--- src/rtl/lcrc32_stream.sv ---
// lcrc32_stream
//   Streaming LCRC-32 generator/checker. Packets arrive as DATA_W-bit beats on
//   a valid/ready handshake. The CRC of one beat is folded per cycle.
//   Generate mode (mode=0): payload is forwarded and N = 32/DATA_W CRC beats
//   are appended, with out_last on the final CRC beat.
//   Check mode (mode=1): the packet is forwarded unchanged. The trailing 32 bits
//   are compared against the CRC of everything before them, and a one-cycle
//   crc_done pulse is produced together with crc_err.
//
// Ports
//   clk        rising-edge clock
//   reset      asynchronous, active-low reset
//   mode       0 = generate/append, 1 = check (sampled on a packet's first beat)
//   in_valid   / in_ready  / in_data  / in_last   : input beat stream
//   out_valid  / out_ready / out_data / out_last  : output beat stream
//   crc_done   one-cycle pulse, check-mode verdict valid
//   crc_err    check-mode mismatch, held until the next crc_done
module lcrc32_stream #(
  parameter int          DATA_W = 32,
  parameter logic [31:0] POLY   = 32'h04C11DB7,
  parameter logic [31:0] SEED   = 32'hFFFFFFFF
) (
  input  logic              clk,
  input  logic              reset,
  input  logic              mode,
  input  logic              in_valid,
  output logic              in_ready,
  input  logic [DATA_W-1:0] in_data,
  input  logic              in_last,
  output logic              out_valid,
  input  logic              out_ready,
  output logic [DATA_W-1:0] out_data,
  output logic              out_last,
  output logic              crc_done,
  output logic              crc_err
);

  localparam int N  = 32 / DATA_W;
  localparam int NB = DATA_W / 8;
  localparam int AW = (N > 1) ? $clog2(N) : 1;
  // Beat counter saturates at N+1: "at least one beat has been folded".
  localparam int KW = $clog2(N + 2);

  typedef enum logic [1:0] {
    S_IDLE   = 2'd0,
    S_DATA   = 2'd1,
    S_APPEND = 2'd2
  } state_t;

  // Fold one beat: bytes MS first, bit 0 of each byte first.
  function automatic logic [31:0] crc_fold(input logic [31:0] c_in,
                                           input logic [DATA_W-1:0] d);
    logic [31:0] c;
    logic        fb;
    c = c_in;
    for (int j = NB - 1; j >= 0; j--) begin
      for (int i = 0; i < 8; i++) begin
        fb = c[31] ^ d[8*j+i];
        c  = {c[30:0], 1'b0} ^ (fb ? POLY : 32'h0);
      end
    end
    return c;
  endfunction

  // Wire-order LCRC: invert and bit-reverse within each byte.
  function automatic logic [31:0] crc_final(input logic [31:0] c);
    logic [31:0] r;
    r = '0;
    for (int k = 0; k < 4; k++) begin
      for (int i = 0; i < 8; i++) begin
        r[8*k+i] = ~c[8*k+7-i];
      end
    end
    return r;
  endfunction

  state_t            state_q, state_d;
  logic              mode_q, mode_d;
  logic [31:0]       crc_q, crc_d;
  logic [KW-1:0]     cnt_q, cnt_d;
  logic [AW-1:0]     app_q, app_d;
  logic              out_valid_q, out_valid_d;
  logic [DATA_W-1:0] out_data_q, out_data_d;
  logic              out_last_q, out_last_d;
  logic              done_q, done_d;
  logic              err_q, err_d;

  // Delay line: index 0 is the oldest beat, N-1 the newest.
  logic [DATA_W-1:0] dly_q     [N];
  logic [DATA_W-1:0] dly_shift [N];
  logic              dly_we;
  logic [31:0]       dly_next_flat;
  logic [DATA_W-1:0] crc_slice [N];

  logic              is_idle, eff_mode, accept, out_free, dly_full;
  logic [31:0]       base_crc, gen_crc, chk_crc, crc_fin;
  logic [KW-1:0]     base_cnt, chk_cnt;

  assign is_idle  = (state_q == S_IDLE);
  assign eff_mode = is_idle ? mode : mode_q;
  // A packet starting this cycle sees a fresh seed and an empty delay line.
  assign base_crc = is_idle ? SEED : crc_q;
  assign base_cnt = is_idle ? '0 : cnt_q;
  assign dly_full = (base_cnt >= KW'(N));

  assign gen_crc  = crc_fold(base_crc, in_data);
  assign chk_crc  = dly_full ? crc_fold(base_crc, dly_q[0]) : base_crc;
  assign chk_cnt  = dly_full ? KW'(N + 1) : base_cnt + KW'(1);
  assign crc_fin  = crc_final(crc_q);

  assign out_free = !out_valid_q || out_ready;
  assign in_ready = out_free && (state_q != S_APPEND);
  assign accept   = in_valid && in_ready;

  for (genvar gi = 0; gi < N; gi++) begin : g_dly
    if (gi == N - 1) begin : g_newest
      assign dly_shift[gi] = in_data;
    end else begin : g_older
      assign dly_shift[gi] = dly_q[gi+1];
    end
    // Oldest entry lands in the MS slice, matching the CRC emit order.
    assign dly_next_flat[(N-1-gi)*DATA_W +: DATA_W] = dly_shift[gi];
    assign crc_slice[gi] = crc_fin[(N-1-gi)*DATA_W +: DATA_W];
  end

  always_comb begin
    state_d     = state_q;
    mode_d      = mode_q;
    crc_d       = crc_q;
    cnt_d       = cnt_q;
    app_d       = app_q;
    out_valid_d = out_valid_q;
    out_data_d  = out_data_q;
    out_last_d  = out_last_q;
    done_d      = 1'b0;
    err_d       = err_q;
    dly_we      = 1'b0;

    if (out_valid_q && out_ready) begin
      out_valid_d = 1'b0;
    end

    if (accept) begin
      out_valid_d = 1'b1;
      out_data_d  = in_data;
      mode_d      = eff_mode;
      if (!eff_mode) begin
        crc_d      = gen_crc;
        out_last_d = 1'b0;
        if (in_last) begin
          state_d = S_APPEND;
          app_d   = '0;
        end else begin
          state_d = S_DATA;
        end
      end else begin
        // The beat pushed out of the delay line is folded; the newest N
        // beats stay out of the CRC as the candidate trailer.
        crc_d      = chk_crc;
        cnt_d      = chk_cnt;
        dly_we     = 1'b1;
        out_last_d = in_last;
        if (in_last) begin
          state_d = S_IDLE;
          done_d  = 1'b1;
          err_d   = (chk_cnt <= KW'(N)) ||
                    (dly_next_flat != crc_final(chk_crc));
        end else begin
          state_d = S_DATA;
        end
      end
    end else if ((state_q == S_APPEND) && out_free) begin
      out_valid_d = 1'b1;
      out_data_d  = crc_slice[app_q];
      out_last_d  = (app_q == AW'(N - 1));
      if (app_q == AW'(N - 1)) begin
        state_d = S_IDLE;
      end else begin
        app_d = app_q + AW'(1);
      end
    end
  end

  always_ff @(posedge clk or negedge reset) begin
    if (!reset) begin
      state_q     <= S_IDLE;
      mode_q      <= 1'b0;
      crc_q       <= SEED;
      cnt_q       <= '0;
      app_q       <= '0;
      out_valid_q <= 1'b0;
      out_data_q  <= '0;
      out_last_q  <= 1'b0;
      done_q      <= 1'b0;
      err_q       <= 1'b0;
      for (int i = 0; i < N; i++) begin
        dly_q[i] <= '0;
      end
    end else begin
      state_q     <= state_d;
      mode_q      <= mode_d;
      crc_q       <= crc_d;
      cnt_q       <= cnt_d;
      app_q       <= app_d;
      out_valid_q <= out_valid_d;
      out_data_q  <= out_data_d;
      out_last_q  <= out_last_d;
      done_q      <= done_d;
      err_q       <= err_d;
      if (dly_we) begin
        for (int i = 0; i < N; i++) begin
          dly_q[i] <= dly_shift[i];
        end
      end
    end
  end

  assign out_valid = out_valid_q;
  assign out_data  = out_data_q;
  assign out_last  = out_last_q;
  assign crc_done  = done_q;
  assign crc_err   = err_q;

endmodule

--- config.mk ---
export PLATFORM = asap7
export DESIGN_NAME = lcrc32_stream
export DESIGN_NICKNAME = d
export VERILOG_FILES = /design/src/rtl/lcrc32_stream.sv
export SDC_FILE = /design/constraint.sdc
export NUM_CORES = 1
export LEC_CHECK = 0
export BUFFER_PORTS_ARGS = -buffer_cell BUFx2_ASAP7_75t_R
export CORE_UTILIZATION = 50
export CORNER = BC
export CTS_BUF_LIST = BUFx8_ASAP7_75t_R
export CTS_CLUSTER_DIAMETER = 50
export DETAILED_ROUTE_END_ITERATION = 8
export HOLD_SLACK_MARGIN = 3.0
export PLACE_DENSITY = 0.73
export SYNTH_ARGS = -nofsm -noshare
export SYNTH_HDL_FRONTEND = slang
export SYNTH_SLANG_ARGS = --single-unit
--- constraint.sdc ---
# times in ps, capacitances in fF
create_clock -name clk -period 620 [get_ports clk]
set_input_delay 93 -clock clk [delete_from_list [all_inputs] [get_ports clk]]
set_output_delay 93 -clock clk [all_outputs]
set_load 2 [all_outputs]
# After elaboration in Yosys (flattened, before gate mapping)
# Index checks and enable logic that the tools add are counted.
[totals]
output_inout_bits = 37
wordCells = 324
register_bits = 106
in_bits = 38
[classes]
addsub = 2
n_lt_le_gt_ge = 3
n_mux = 95
n_eq_ne = 6
n_reduce_logical = 14
bitwise = 193
[ops]
columns = ["operator", "count"]
rows = [
  ["bitwise XOR 32 x 27 -> 32 bit", 64],
  ["2-to-1 mux 27 bit", 64],
  ["2-to-1 mux 32 bit", 6],
  ["inverter 1 bit", 65],
  ["bitwise XOR 1 bit", 64],
  ["!= test 32 bit", 1],
  ["2-to-1 mux 1 bit", 18],
  ["2-to-1 mux 2 bit", 7],
  ["!= test 2 bit, second input constant", 3],
  ["AND reduction 3 bit", 2],
  ["logical AND 1 bit", 4],
  ["AND reduction 2 bit", 2],
  ["nonzero test 3 bit", 1],
  ["adder 2 x 1 -> 2 bit, second input constant", 1],
  ["== test 2 bit, second input constant", 1],
  ["greater-or-equal comparator 2 x 1 -> 1 bit, second input constant", 1],
  ["<= comparator 2 x 1 -> 1 bit, second input constant", 1],
  ["zero test 2 bit", 1],
  ["logical OR 1 bit", 2],
  ["!= test 2 x 1 -> 1 bit, second input constant", 1],
  ["nonzero test 2 bit", 1],
  ["adder 1 bit, second input constant", 1],
  ["zero test 1 bit", 1],
  ["< comparator 1 bit, second input constant", 1],
]

# Longest topological paths before layout
# Gate-level depths: netlist (run 1).
[logic_depth]
ltp_word = 102
ltp_mapped = 20
mapped_depth_nobuf = 16

# Least setup slack after synthesis (run 1)
# OpenSTA, ideal clock, no wires.
[synth_timing]
kind = "input to register"
from = "input port in_data[24]"
to = "register crc_q[11]"
n_path_buf = 1
path_slack_ps = 95.1
t_arrival_ps = 510.2
required_ps = 605.3
path_stages = 16
setup_ps = 14.7
path_cell_list = "BUFx2 -> XNOR2x2 -> XNOR2x2 -> XOR2x2 -> XNOR2x2 -> XOR2x2 -> XNOR2x2 -> XNOR2x2 -> XOR2x2 -> XNOR2x2 -> XNOR2x2 -> XNOR2x2 -> XOR2x2 -> XNOR2x2 -> OA21x2 -> OA21x2"
[synth_via]
elab_chain_cells = 45
word_cells_on_any_way = 69
cone_classes = "19 x mux; 50 x bitwise"
[synth_lines]
columns = ["element", "line_no", "source"]
rows = [
  ["start: declaration", "28", "input logic [DATA_W-1:0] in_data,"],
  ["bitwise XOR 1 bit (*)", "58", "fb = c[31] ^ d[8*j+i];"],
  ["2-to-1 mux 27 bit (*)", "59", "c = {c[30:0], 1'b0} ^ (fb ? POLY : 32'h0);"],
  ["bitwise XOR 32 x 27 -> 32 bit (*) (6 in series)", "59", ""],
  ["bitwise XOR 1 bit", "58", ""],
  ["2-to-1 mux 27 bit", "59", ""],
  ["bitwise XOR 32 x 27 -> 32 bit (*) (6 in series)", "59", ""],
  ["bitwise XOR 1 bit", "58", ""],
  ["2-to-1 mux 27 bit", "59", ""],
  ["[8 not listed]", "--", ""],
  ["bitwise XOR 32 x 27 -> 32 bit (*) (6 in series)", "59", ""],
  ["bitwise XOR 1 bit", "58", ""],
  ["2-to-1 mux 27 bit", "59", ""],
  ["bitwise XOR 32 x 27 -> 32 bit (*) (6 in series)", "59", ""],
  ["bitwise XOR 1 bit", "58", ""],
  ["2-to-1 mux 27 bit", "59", ""],
  ["bitwise XOR 32 x 27 -> 32 bit (*) (2 in series)", "59", ""],
  ["2-to-1 mux 32 bit (*)", "147", "if (!eff_mode) begin"],
  ["end signal: assignment", "202", "crc_q <= crc_d;"],
  ["end: declaration", "79", "logic [31:0] crc_q, crc_d;"],
]
# Every way passes the cells marked *; elsewhere a longest branch is shown, timed or not.
# A chain may end at the register's enable or synchronous reset.

# Worst setup path after layout (run 1)
[layout_timing]
from = "register state_q[0]"
to = "register err_q (netlist: crc_err)"
[layout_via]
elab_chain_cells = 50
word_cells_on_any_way = 143
cone_classes = "1 x add/sub; 2 x order compare; 2 x eq/ne; 37 x mux; 96 x bitwise; 5 x reduce/logical"
[layout_lines]
columns = ["element", "line_no", "source"]
rows = [
  ["start: declaration", "77", "state_t state_q, state_d;"],
  ["start signal: assignment", "200", "state_q <= state_d;"],
  ["zero test 2 bit", "99", "assign is_idle = (state_q == S_IDLE);"],
  ["2-to-1 mux 32 bit", "102", "assign base_crc = is_idle ? SEED : crc_q;"],
  ["bitwise XOR 32 x 27 -> 32 bit or bitwise XOR 1 bit (tied branches)", "59, 58", ""],
  ["bitwise XOR 1 bit or 2-to-1 mux 27 bit (tied branches)", "58, 59", ""],
  ["2-to-1 mux 27 bit or bitwise XOR 32 x 27 -> 32 bit (tied branches)", "59", ""],
  ["bitwise XOR 32 x 27 -> 32 bit (5 in series)", "59", ""],
  ["bitwise XOR 32 x 27 -> 32 bit or bitwise XOR 1 bit (tied branches)", "59, 58", ""],
  ["bitwise XOR 1 bit or 2-to-1 mux 27 bit (tied branches)", "58, 59", ""],
  ["[30 not listed]", "--", ""],
  ["bitwise XOR 32 x 27 -> 32 bit or bitwise XOR 1 bit (tied branches)", "59, 58", ""],
  ["bitwise XOR 1 bit or 2-to-1 mux 27 bit (tied branches)", "58, 59", ""],
  ["2-to-1 mux 27 bit or bitwise XOR 32 x 27 -> 32 bit (tied branches)", "59", ""],
  ["bitwise XOR 32 x 27 -> 32 bit", "59", ""],
  ["2-to-1 mux 32 bit", "107", "assign chk_crc = dly_full ? crc_fold(base_crc, dly_q[0]) : base_crc;"],
  ["inverter 1 bit", "71", "r[8*k+i] = ~c[8*k+7-i];"],
  ["!= test 32 bit", "167", "(dly_next_flat != crc_final(chk_crc));"],
  ["logical OR 1 bit", "166", "err_d = (chk_cnt <= KW'(N)) ||"],
  ["end signal: assignment", "209", "err_q <= err_d;"],
  ["end: declaration", "86", "logic err_q, err_d;"],
]
# Parallel ways exist; a longest one is shown, timed or not.

==> results of run 1 <==
==> critical path: stages (launching register included) <==
cell	delay, ps
DFFASRHQNx1	57
NAND2x2	22
BUFx6f	34
AO21x1	30
AOI211x1	34
OR3x1	41
OA211x2	36
OR4x1	42
AO22x1	31
AND3x1	19
OR4x2	38
AND3x2	20
OR5x1	32
AND5x1	18
OR5x1	33
OR5x1	36
OR5x1	27
OA22x2	19
==> sequential cells by signal (all words and copies together) (netlist names) <==
name       count
cnt_q          2
crc_done       1
crc_err        1
crc_q         32
dly_q         32
mode_q         1
out_data      32
out_last       1
out_valid      1
state_q        2
==> worst paths after layout <==
kind | end | slack (ps) | cells past startpoint
max in group asynchronous | crc_q[28] | 406 | 2
worst max-delay path | crc_err | 36 | 17
worst min-delay path | out_data[29] | 40 | 1
worst max register to register | crc_err | 36 | 17
min in group asynchronous | out_data[16] | 60 | 1
worst min register to register | out_data[29] | 40 | 1
==> logic make-up after synthesis <==
kind of cell	count (synthesis)	synth area share, %
AO/OA/AOI/OAI	601	30.7
XOR/XNOR	457	29.4
buffers and inverters	177	4.71
flip-flops	105	15.9
other	1	0.0175
AND/OR/NAND/NOR	497	19.3
==> cells in the mapped netlist, types with 9 or more instances <==
master       number  area, um2
NOR3x1           14       2.25
OR2x2            13       1.14
OA211x2         124       14.5
AO22x1           23       3.02
XOR2x2          104       16.7
AND4x1           37       3.78
OR4x1            36       3.67
NOR2x1           35       3.06
AO21x1          135       11.8
AO32x1           17       1.98
BUFx6f            9       1.31
AND2x2           90       7.87
AOI21x1          56       6.53
NAND3x1          27       4.33
XNOR2x2         351       56.3
DFFASRHQNx1     105       39.8
OR3x1            59       5.16
OA21x2           73       7.45
BUFx2            63       4.59
NAND2x1          86       7.52
OR5x1            10       1.17
AO221x1          12       1.75
OAI21x1          29       3.38
AND3x1           81       7.09
INVx1            88       3.85
BUFx3             9      0.787
AOI211x1         17       2.97
AOI22x1          25       3.65
AO211x2          68       15.9
==> layer usage <==
layer	wire length, um	track usage [%]	part of all wire, %	vias up
M1	-	-	-	6776
M2	2460	33.7	33	11092
M3	3650	29.9	49	1768
M4	1060	4.08	14	164
M5	228	3.27	3.1	17
M6	46	0.603	0.62	0
M7	0	0	0	-
==> metrics by stage <==
step	instance area (um2)	hold WS, ps
4_1_cts	262	39.8
3_3_place_gp	258	39.1
3_5_place_dp	259	39.6
2_1_floorplan	254	38.0
5_1_grt	262	40.1
6_report	262	39.7
==> layout make-up <==
cell class / instances / area [um2] / share of cell area (%)
sequential: 105 / 39.8 / 15.2
tap: 164 / 4.78 / 1.83
tie: 105 / 4.59 / 1.75
inverter: 88 / 3.85 / 1.47
clock buffer: 10 / 1.75 / 0.668
clock inverter: 6 / 1.52 / 0.579
multi-input combinational: 1555 / 198 / 75.6
timing repair buffer: 92 / 7.45 / 2.85
==> summary by stage, run 1 <==
Run status
The flow ran to the end, and the final reports show no timing, DRC or antenna violations.

Timing
The relative max-transition margin is around 27%. Setup repair after global routing left no endpoint under its margin. The actual slew at the worst max-slew pin is about 230 ps.

The max-slew violation count is 0. The total negative slack is 0 ps. The worst clock skew is around 5.0 ps.

Setup slack closes at between 30 and 40 ps. The final-report setup violation count is 0. The clock period could shrink to 584 ps. The number of hold violations in the final report was 0. The maximum clock rate is approximately 1700 MHz. The fraction of the cycle the final worst path needs is 94.2%.

Die
The I/O pin count is 75. From bottom edge to top edge, the die measures 24.3 um. The full die area is ~600 um2.

The site row count is 82. The width of the die is around 24 um. The floorplan step defined a core boundary enclosing 494 um2. Once the floorplan was initialized, standard cells occupied roughly half of the core.

Finish
The fill cell total of the finished layout is 2429. The synthesis-to-layout area growth is 4.86%. The library cell used most frequently in the layout, excluding fill and tap cells, is XNOR2x2. The number of nets in the final layout is 1994.

For this run, the number of standard cells in the final layout without fillers is approximately 2100. The post-route netlist has a little under 50% of its cells at a drive strength greater than 1. In the layout the commonest cells are XNOR2x2 (351), AO21x1 (135), OA211x2 (124), DFFASRHQNx1 (105), TIEHIx1 (105). At the end of the flow the core is filled with cells to 53.0%. The number of antenna diodes in the final layout is 0.

Detailed routing
Once detail routing completed, the nets flagged for antenna violations numbered 0. The number of DRC markers after the initial detailed-route iteration is around 570. The routed design has around 7400 um of wire. The number of detailed-route iterations in the first pass is 4.

The post-route DRC violation count is 0. The total number of vias is 19817. The routed length per instance is 3.50 um. The mean number of vias per cell is between 9 and 10.

Logic synthesis
The register area share after synthesis is between 10% and 20%. The predominant post-synthesis flop cell is DFFASRHQNx1. The cell area that synthesis handed to floorplanning was 250 um2. The number of unique standard cell types used by synthesis is between 40 and 50. The post-synthesis register bit count is roughly 110. Counting every instance in the synthesized netlist gives roughly 1800.

The synthesized area per cell is 0.136 um2. The share of async-settable or async-resettable flops after synthesis is 100%. The count of warnings emitted by yosys is 1.

Critical path
The worst setup path category is register to register. STA classifies the critical path endpoint as a register. The data arrival time of the critical path is 628 ps. The timing startpoint of the critical path is state_q[0]. The worst setup path is launched from a register. The startpoint identified for the worst register-to-register timing path is state_q[0].

Data on the critical path is required at its endpoint by about 660 ps. The maximum fanout along the worst path is 44.

Clocking
The clock latency at the later pin of the worst-skew pair is 48 ps. The clock slew at the register clock pins of the worst setup and hold paths is 18 ps. Counting the buffers created by CTS gives 9.

For this design, the CTS-stage hold fixing added 0 buffers. The number of gates resized after CTS was 0. The maximum count of clock buffers along a single path is 2. The TritonCTS clock tree is done. The clock root buffer is BUFx8. The maximum level of the CTS H-tree is 3. The number of buffers added for setup after CTS is 0. Clock tree synthesis found a total of approximately 110 sinks.

GRT
The largest net degree at the start of global routing is between 60 and 70. Across every metal layer, demand over resource in global routing totals about 15%. The number of global-route vias before repair is approximately 16000. The final global-route overflow total is 0. The first global-routing pass estimated 10400 um of wire.

Placed design
Timing analysis after detailed placement gives a worst setup slack of between 50 and 60 ps. The last weighted congestion value of the routability-driven placer is roughly 0.67. Port buffering added 74 buffers. Summed over all nets, the half-perimeter wirelength after detailed placement is about 6100 um.

After detailed placement, the design holds a cell count of roughly 2100.

Hold path
The path type of the worst min-delay path is register to register. In this run the most critical hold path is launched from out_data[29].

Job
The max-cap check violation count is 0.
Power of run 1 is not shown: default switching activity piles up to over one toggle a cycle in this logic, so the estimate is an artifact.
==> run 2: changes to the inputs <==
--- a/config.mk
+++ b/config.mk
@@ -6,13 +6,15 @@
 export NUM_CORES = 1
 export LEC_CHECK = 0
 export BUFFER_PORTS_ARGS = -buffer_cell BUFx2_ASAP7_75t_R
-export CORE_UTILIZATION = 50
+export CELL_PAD_IN_SITES_DETAIL_PLACEMENT = 1
+export CELL_PAD_IN_SITES_GLOBAL_PLACEMENT = 2
+export CORE_UTILIZATION = 40
 export CORNER = BC
 export CTS_BUF_LIST = BUFx8_ASAP7_75t_R
 export CTS_CLUSTER_DIAMETER = 50
 export DETAILED_ROUTE_END_ITERATION = 8
 export HOLD_SLACK_MARGIN = 3.0
-export PLACE_DENSITY = 0.73
+export PLACE_DENSITY = 0.85
 export SYNTH_ARGS = -nofsm -noshare
 export SYNTH_HDL_FRONTEND = slang
 export SYNTH_SLANG_ARGS = --single-unit
==> constraint.sdc (replaced) <==
# times in ps, capacitances in fF
create_clock -name clk -period 500 [get_ports clk]
set_input_delay 75 -clock clk [delete_from_list [all_inputs] [get_ports clk]]
set_output_delay 75 -clock clk [all_outputs]
set_load 2 [all_outputs]
==> run 2 against run 1 <==
Against the previous run: the flow now finishes with violations (negative setup slack); register-to-register slack worse by 70 ps; clock-buffer cell count is 1 lower; via count is 13% higher; die area is 23% higher; critical endpoint unchanged; non-clock buffer count is 489 higher; first-iteration DRC count is 26% lower; sequential cell count stayed put.
==> summary by stage, run 2 (synthesis gave the netlist of run 1 again) <==
Run status
The run finished, with violations left. The final reports fail on negative setup slack.

Finish
The final layout contains 2484 nets. The share of cells above drive strength 1 is about three fifths. The share of the core filled with cells is 50.3%. The number of antenna repair diodes is 0. The finished cells cover approximately 310 um2. The top cell types in the final layout, fill and taps aside, are BUFx3 (443), XNOR2x2 (351), OA211x2 (124), AO21x1 (123). The synthesis-to-layout area growth is 24.8%.

The library cell used most frequently in the layout, excluding fill and tap cells, is BUFx3.

Critical path
The data arrival time of the critical path is about 580 ps. Of all nets on the critical path, the largest fanout is 3. The setup slack on the worst flop-to-flop path is -34 ps. For the worst flop-to-flop path, the logic depth is 22.

The category of the worst setup path launch point is a register. The endpoint identified for the worst register-to-register timing path is crc_err. The data required time at the worst endpoint is ~540 ps. The worst setup path category is register to register. The worst setup path is captured at a register.

The reg-to-reg startpoint is crc_q[25]. In this run the worst setup path terminates at crc_err. The timing startpoint of the critical path is crc_q[25].

Detailed routing
The post-detailed-route count of antenna-violating nets is 0. The first detailed-routing pass took 4 iterations. The number of DRC markers after the initial detailed-route iteration is approximately 420.

The total number of vias is 22454. Dividing the detail-routed via count by the number of cells gives roughly 8.5. The overall routed net length is about 9300 um. After detailed routing, the number of remaining DRC violations is 0. The routed length per instance is about 3.5 um.

Die
The die covers around 730 um2. The floorplan step set the die height to 27.0 um. The effective utilization at floorplan is roughly 40%. The I/O pin count is 75. The region available for standard cell placement spans just over 600 um2. In this run the core area contains 92 standard-cell rows. The width of the die is 27.0 um.

Timing
Between clock sinks in the finished design, the worst skew comes to 6.06 ps. After layout, the worst path uses 107% of the clock period. The clock period minus worst slack is roughly 530 ps. In this run the tightest slew margin relative to its limit is 30.4%. The number of hold violations in the final report is 0. The maximum clock rate is between 1500 and 2000 MHz. The max-slew violation count is 0. Setup violations remaining at the end of the flow were counted as 18. The actual slew at the worst max-slew pin is between 200 and 250 ps.

Setup repair after global routing could not meet its margin everywhere. The final critical-path setup slack is -34.2 ps. The tightest hold margin is 39.8 ps.

Clocking
The TritonCTS clock tree is done. Clock-pin slew was measured on the worst setup and hold paths at 18 ps. The clock root buffer is BUFx8. The later pin in the worst-skew pair is clocked with a latency of between 40 and 50 ps. The clock passes through at most 2 buffers.

The clock drives around 110 sinks. The number of buffers added by the clock tree synthesis step is 9. The count of hold-fix buffers inserted at cts is 0. The maximum level of the CTS H-tree is 3.

GRT
The M2 demand-to-capacity share in global routing is a little under a third. The largest net degree at the start of global routing is slightly below 70. The first-pass GRT wire length is approximately 13000 um. The overall fraction of global-route tracks in use is 14.6%.

For this run the aggregate overflow at the end of global routing stands at 0. The M3 track demand over resource in global routing is 31.9%. The most used routing layer in global routing is M3. In the global route stage, M4 resource usage came out at under 10%.

The number of global-route vias before repair is between 15000 and 20000.

Placed design
The pre-CTS setup slack is -33.1 ps. The number of I/O port buffers is 74. Detailed placement ended at an HPWL of 7710 um.

Once placement finished, the instance area stood at 297 um2. The congestion estimate from routability-driven global placement came to 0.651.

Hold path
The path type of the worst min-delay path is register to register.

Job
The max-cap check violation count is 0.
==> run 2: routing by layer <==
metal	vias up	wire [um]
M2	12835	3110
M5	0	259
M3	1703	4790
M6	0	0
M4	160	1100
M1	7756	-
M7	-	0
==> run 2: layout make-up <==
| class | count | area (um2) |
|---|---|---|
| Sequential cell | 105 | 39.8 |
| Clock inverter | 7 | 1.46 |
| Inverter | 88 | 3.85 |
| Fill cell | 4133 | 308 |
| Multi-Input combinational cell | 1556 | 200 |
| Tie cell | 105 | 4.59 |
| Timing Repair Buffer | 581 | 55.0 |
| Clock buffer | 9 | 1.57 |
| Tap cell | 184 | 5.37 |
==> run 2: repair_timing <==
| item | in CTS | in global routing |
|---|---|---|
| setup buffers | 44 | 24 |
| endpoints found under the setup margin | 27 | 24 |
| gates cloned | 5 | 0 |
| gates resized for setup | 53 | 39 |
| pin swaps | 72 | 65 |
==> run 2: worst min path at each step <==
stage                       from      endpoint  slack (ps)  cells past startpoint
finish              out_data[22]  out_data[22]          40                      1
global route        out_data[20]  out_data[20]          41                      1
floorplan           out_data[13]  out_data[13]          38                      1
CTS                 out_data[30]  out_data[30]          40                      1
global placement    out_data[28]  out_data[28]          39                      1
detailed placement  out_data[30]  out_data[30]          40                      1
==> run 2: through the flow <==
stage | instances | TNS [ps]
floorplan | 1942 | -19.2
global placement | 2547 | -302
detailed placement | 2547 | -467
CTS | 2612 | -57.6
global route | 2635 | -357
finish | 2635 | -150
==> run 2: critical path: stages (launching register included) <==
cell	delay, ps
DFFASRHQNx1	56
XOR2x1	29
BUFx3	19
BUFx3	12
AOI21x1	13
BUFx3	17
AO211x2	19
AOI211x1	20
BUFx3	20
OA21x2	16
OR4x1	32
OA211x2	30
OR4x2	38
BUFx6f	17
NAND2x1	11
XOR2x2	26
XNOR2x2	27
BUFx3	14
AOI21x1	15
NOR2x1	11
OR5x1	36
OR4x1	27
OA22x2	19
Power of run 2 is left out for the same reason.
==> run 3: changes to the inputs <==
--- a/config.mk
+++ b/config.mk
@@ -14,6 +14,7 @@
 export CTS_CLUSTER_DIAMETER = 50
 export DETAILED_ROUTE_END_ITERATION = 8
 export HOLD_SLACK_MARGIN = 3.0
+export MAX_ROUTING_LAYER = M5
 export PLACE_DENSITY = 0.85
 export SYNTH_ARGS = -nofsm -noshare
 export SYNTH_HDL_FRONTEND = slang
==> run 3 against run 2 <==
Against the previous run: the flow still finishes with violations (negative setup slack); critical path type unchanged; via count decreased by 1.8%; sequential share of layout area increased by 0.10 points; highest routed layer unchanged; largest cell class unchanged; register-to-register slack got worse by 5 ps; wire length down 1.9%.
==> summary by stage, run 3 (synthesis gave the netlist of run 1 again) <==
Run status
The flow ran to the end, but the final reports show violations. The checks that failed: negative setup slack.

Hold path
The worst hold path belongs to the class register to register.

Clocking
CTS built an H-tree with a depth of 3. Buffers inserted to repair hold after CTS numbered 0. The clock slew at the register clock pins of the worst setup and hold paths is roughly 22 ps. The maximum count of clock buffers along a single path is 2. For the worst-skew pair, the clock arrives at the later sink with an insertion delay of ~47 ps. The number of buffers added by the clock tree synthesis step is 9. The clock drives around 110 sinks.

TritonCTS built the clock tree. The clock root buffer is BUFx8.

Detailed routing
The first routing iteration left roughly 530 violations. The routed layout has 22047 vias. The number of detailed-route iterations in the first pass is 5. After detailed routing, the number of remaining DRC violations is 0.

The routed length per instance is between 3 and 4 um. The mean number of vias per cell is 8.45. Wires add up to approximately 9100 um. The post-detailed-route count of antenna-violating nets is 0.

Placed design
The number of I/O port buffers is between 70 and 80. The last weighted congestion value of the routability-driven placer is approximately 0.74. Summing all placed instances gives a cell area of between 200 and 300 um2. After legalization and detailed placement, the total HPWL measured approximately 7700 um.

Critical path
STA classifies the critical path startpoint as a register. The data arrival time of the critical path is ~580 ps. For this design, the slowest cell found on the critical path is DFFASRHQNx1. The count of buffer and inverter cells on the critical path is 3.

Data on the critical path is required at its endpoint by about 540 ps. The critical path in this run is classified as register to register. The delay of the slowest critical-path stage is about 54 ps.

The signal on the critical path passes through NAND2x2 > BUFx6f > BUFx12f > BUFx12f > AND2x4 > XOR2x2 > XNOR2x2 > OA21x2 > OR4x1 > OA211x2 > OR4x2 > OA211x2 > AO211x2 > NAND3x1 > AO31x2 > XNOR2x2 > OR3x1 > OR4x1 > OA22x2. The family with the most delay on the worst path is simple AND/OR/NAND/NOR gates. The maximum fanout along the worst path is 19. STA classifies the critical path endpoint as a register.

Timing
The actual slew at the worst max-slew pin is 225 ps. The worst path uses 108% of the clock period. The worst clock skew is 4.14 ps. The final-report setup violation count is 15. Setup repair after global routing could not meet its margin everywhere. The tightest hold margin is about 40 ps. The max-slew violation count is 0. The final critical-path setup slack is -38.7 ps. The total negative slack is -154 ps.

Headroom to the max-slew limit came out at between 20% and 30%. The number of hold violations in the final report is 0. Based on the critical path, the design can be clocked at up to 1860 MHz. The worst path in the final design needs a cycle of around 540 ps, including I/O delays and setup.

Finish
Once layout is done, the placed cells without fillers occupy 309 um2. In the layout the commonest cells are BUFx3 (430), XNOR2x2 (351), OA211x2 (124), AO21x1 (121). The number of antenna repair diodes is 0. The post-route netlist has about three fifths of its cells at a drive strength greater than 1.

At the end of the flow the core is filled with cells to about 50%. The synthesis-to-layout area growth is 23.8%. The library cell used most frequently in the layout, excluding fill and tap cells, is BUFx3. The fill cell total of the finished layout is 4077.

The number of nets in the final layout is about 2500.

Die
The floorplan step set the die height to about 27 um. The site row count is just over 90. The floorplan core area is slightly above 600 um2. The I/O pin count is 75.

For this configuration, the core starts out at a cell density of slightly above 40%. The die covers between 700 and 800 um2. The width of the die is around 27 um.

GRT
The number of global-route vias before repair was between 15000 and 20000. Entering global routing, the biggest net connects about 70 pins. The first global-routing pass estimated around 12000 um of wire. The overall fraction of global-route tracks in use is roughly a fifth.

For this run the aggregate overflow at the end of global routing stands at 0.

Job
The max-cap check violation count is 0.
## run 3: path summary, 6_finish.rpt
check / from / to / slack, ps / cells past startpoint
worst min-delay path: out_data[25] / out_data[25] / 40 / 1
min in group asynchronous: reset / out_data[25] / 45 / 1
max in group asynchronous: reset / state_q[0] / 327 / 2
worst min register to register: out_data[25] / out_data[25] / 40 / 1
worst max-delay path: state_q[1] / crc_err / -39 / 19
worst max register to register: state_q[1] / crc_err / -39 / 19
## run 3: cell type report
| type | count | area, um2 | area share [%] |
|---|---|---|---|
| flip-flops and latches | 105 | 39.8 | 12.9 |
| clock buffers | 9 | 1.57 | 0.509 |
| repair buffers | 557 | 51.7 | 16.7 |
| inverters | 88 | 3.85 | 1.25 |
| multi-input cells | 1555 | 200 | 64.7 |
| well taps | 184 | 5.37 | 1.74 |
| clock inverters | 7 | 2.22 | 0.717 |
| tie cells | 105 | 4.59 | 1.49 |
## run 3: stage by stage
stage               setup slack, ps  instances
detailed placement            -33.2       2549
finish                        -38.7       2610
global route                  -46.9       2610
CTS                           -27.7       2570
global placement              -28.2       2549
floorplan                     -15.2       1942
## run 3: timing repair
action / 4_1_cts / 5_1_grt
endpoints found under the setup margin: 20 / 26
cloned: 0 / 5
setup buffers: 5 / 34
pin swaps: 11 / 76
resized for setup: 17 / 69
## run 3: layer usage
layer / global-route usage (%) / wire, um / vias to the layer above
M1: - / - / 7704
M2: 31.2 / 3150 / 12555
M3: 31.1 / 4690 / 1630
M4: 3.91 / 1010 / 158
M5: 2.78 / 239 / 0
M6: - / 0 / 0
M7: - / 0 / -
Power of run 3 is left out for the same reason.
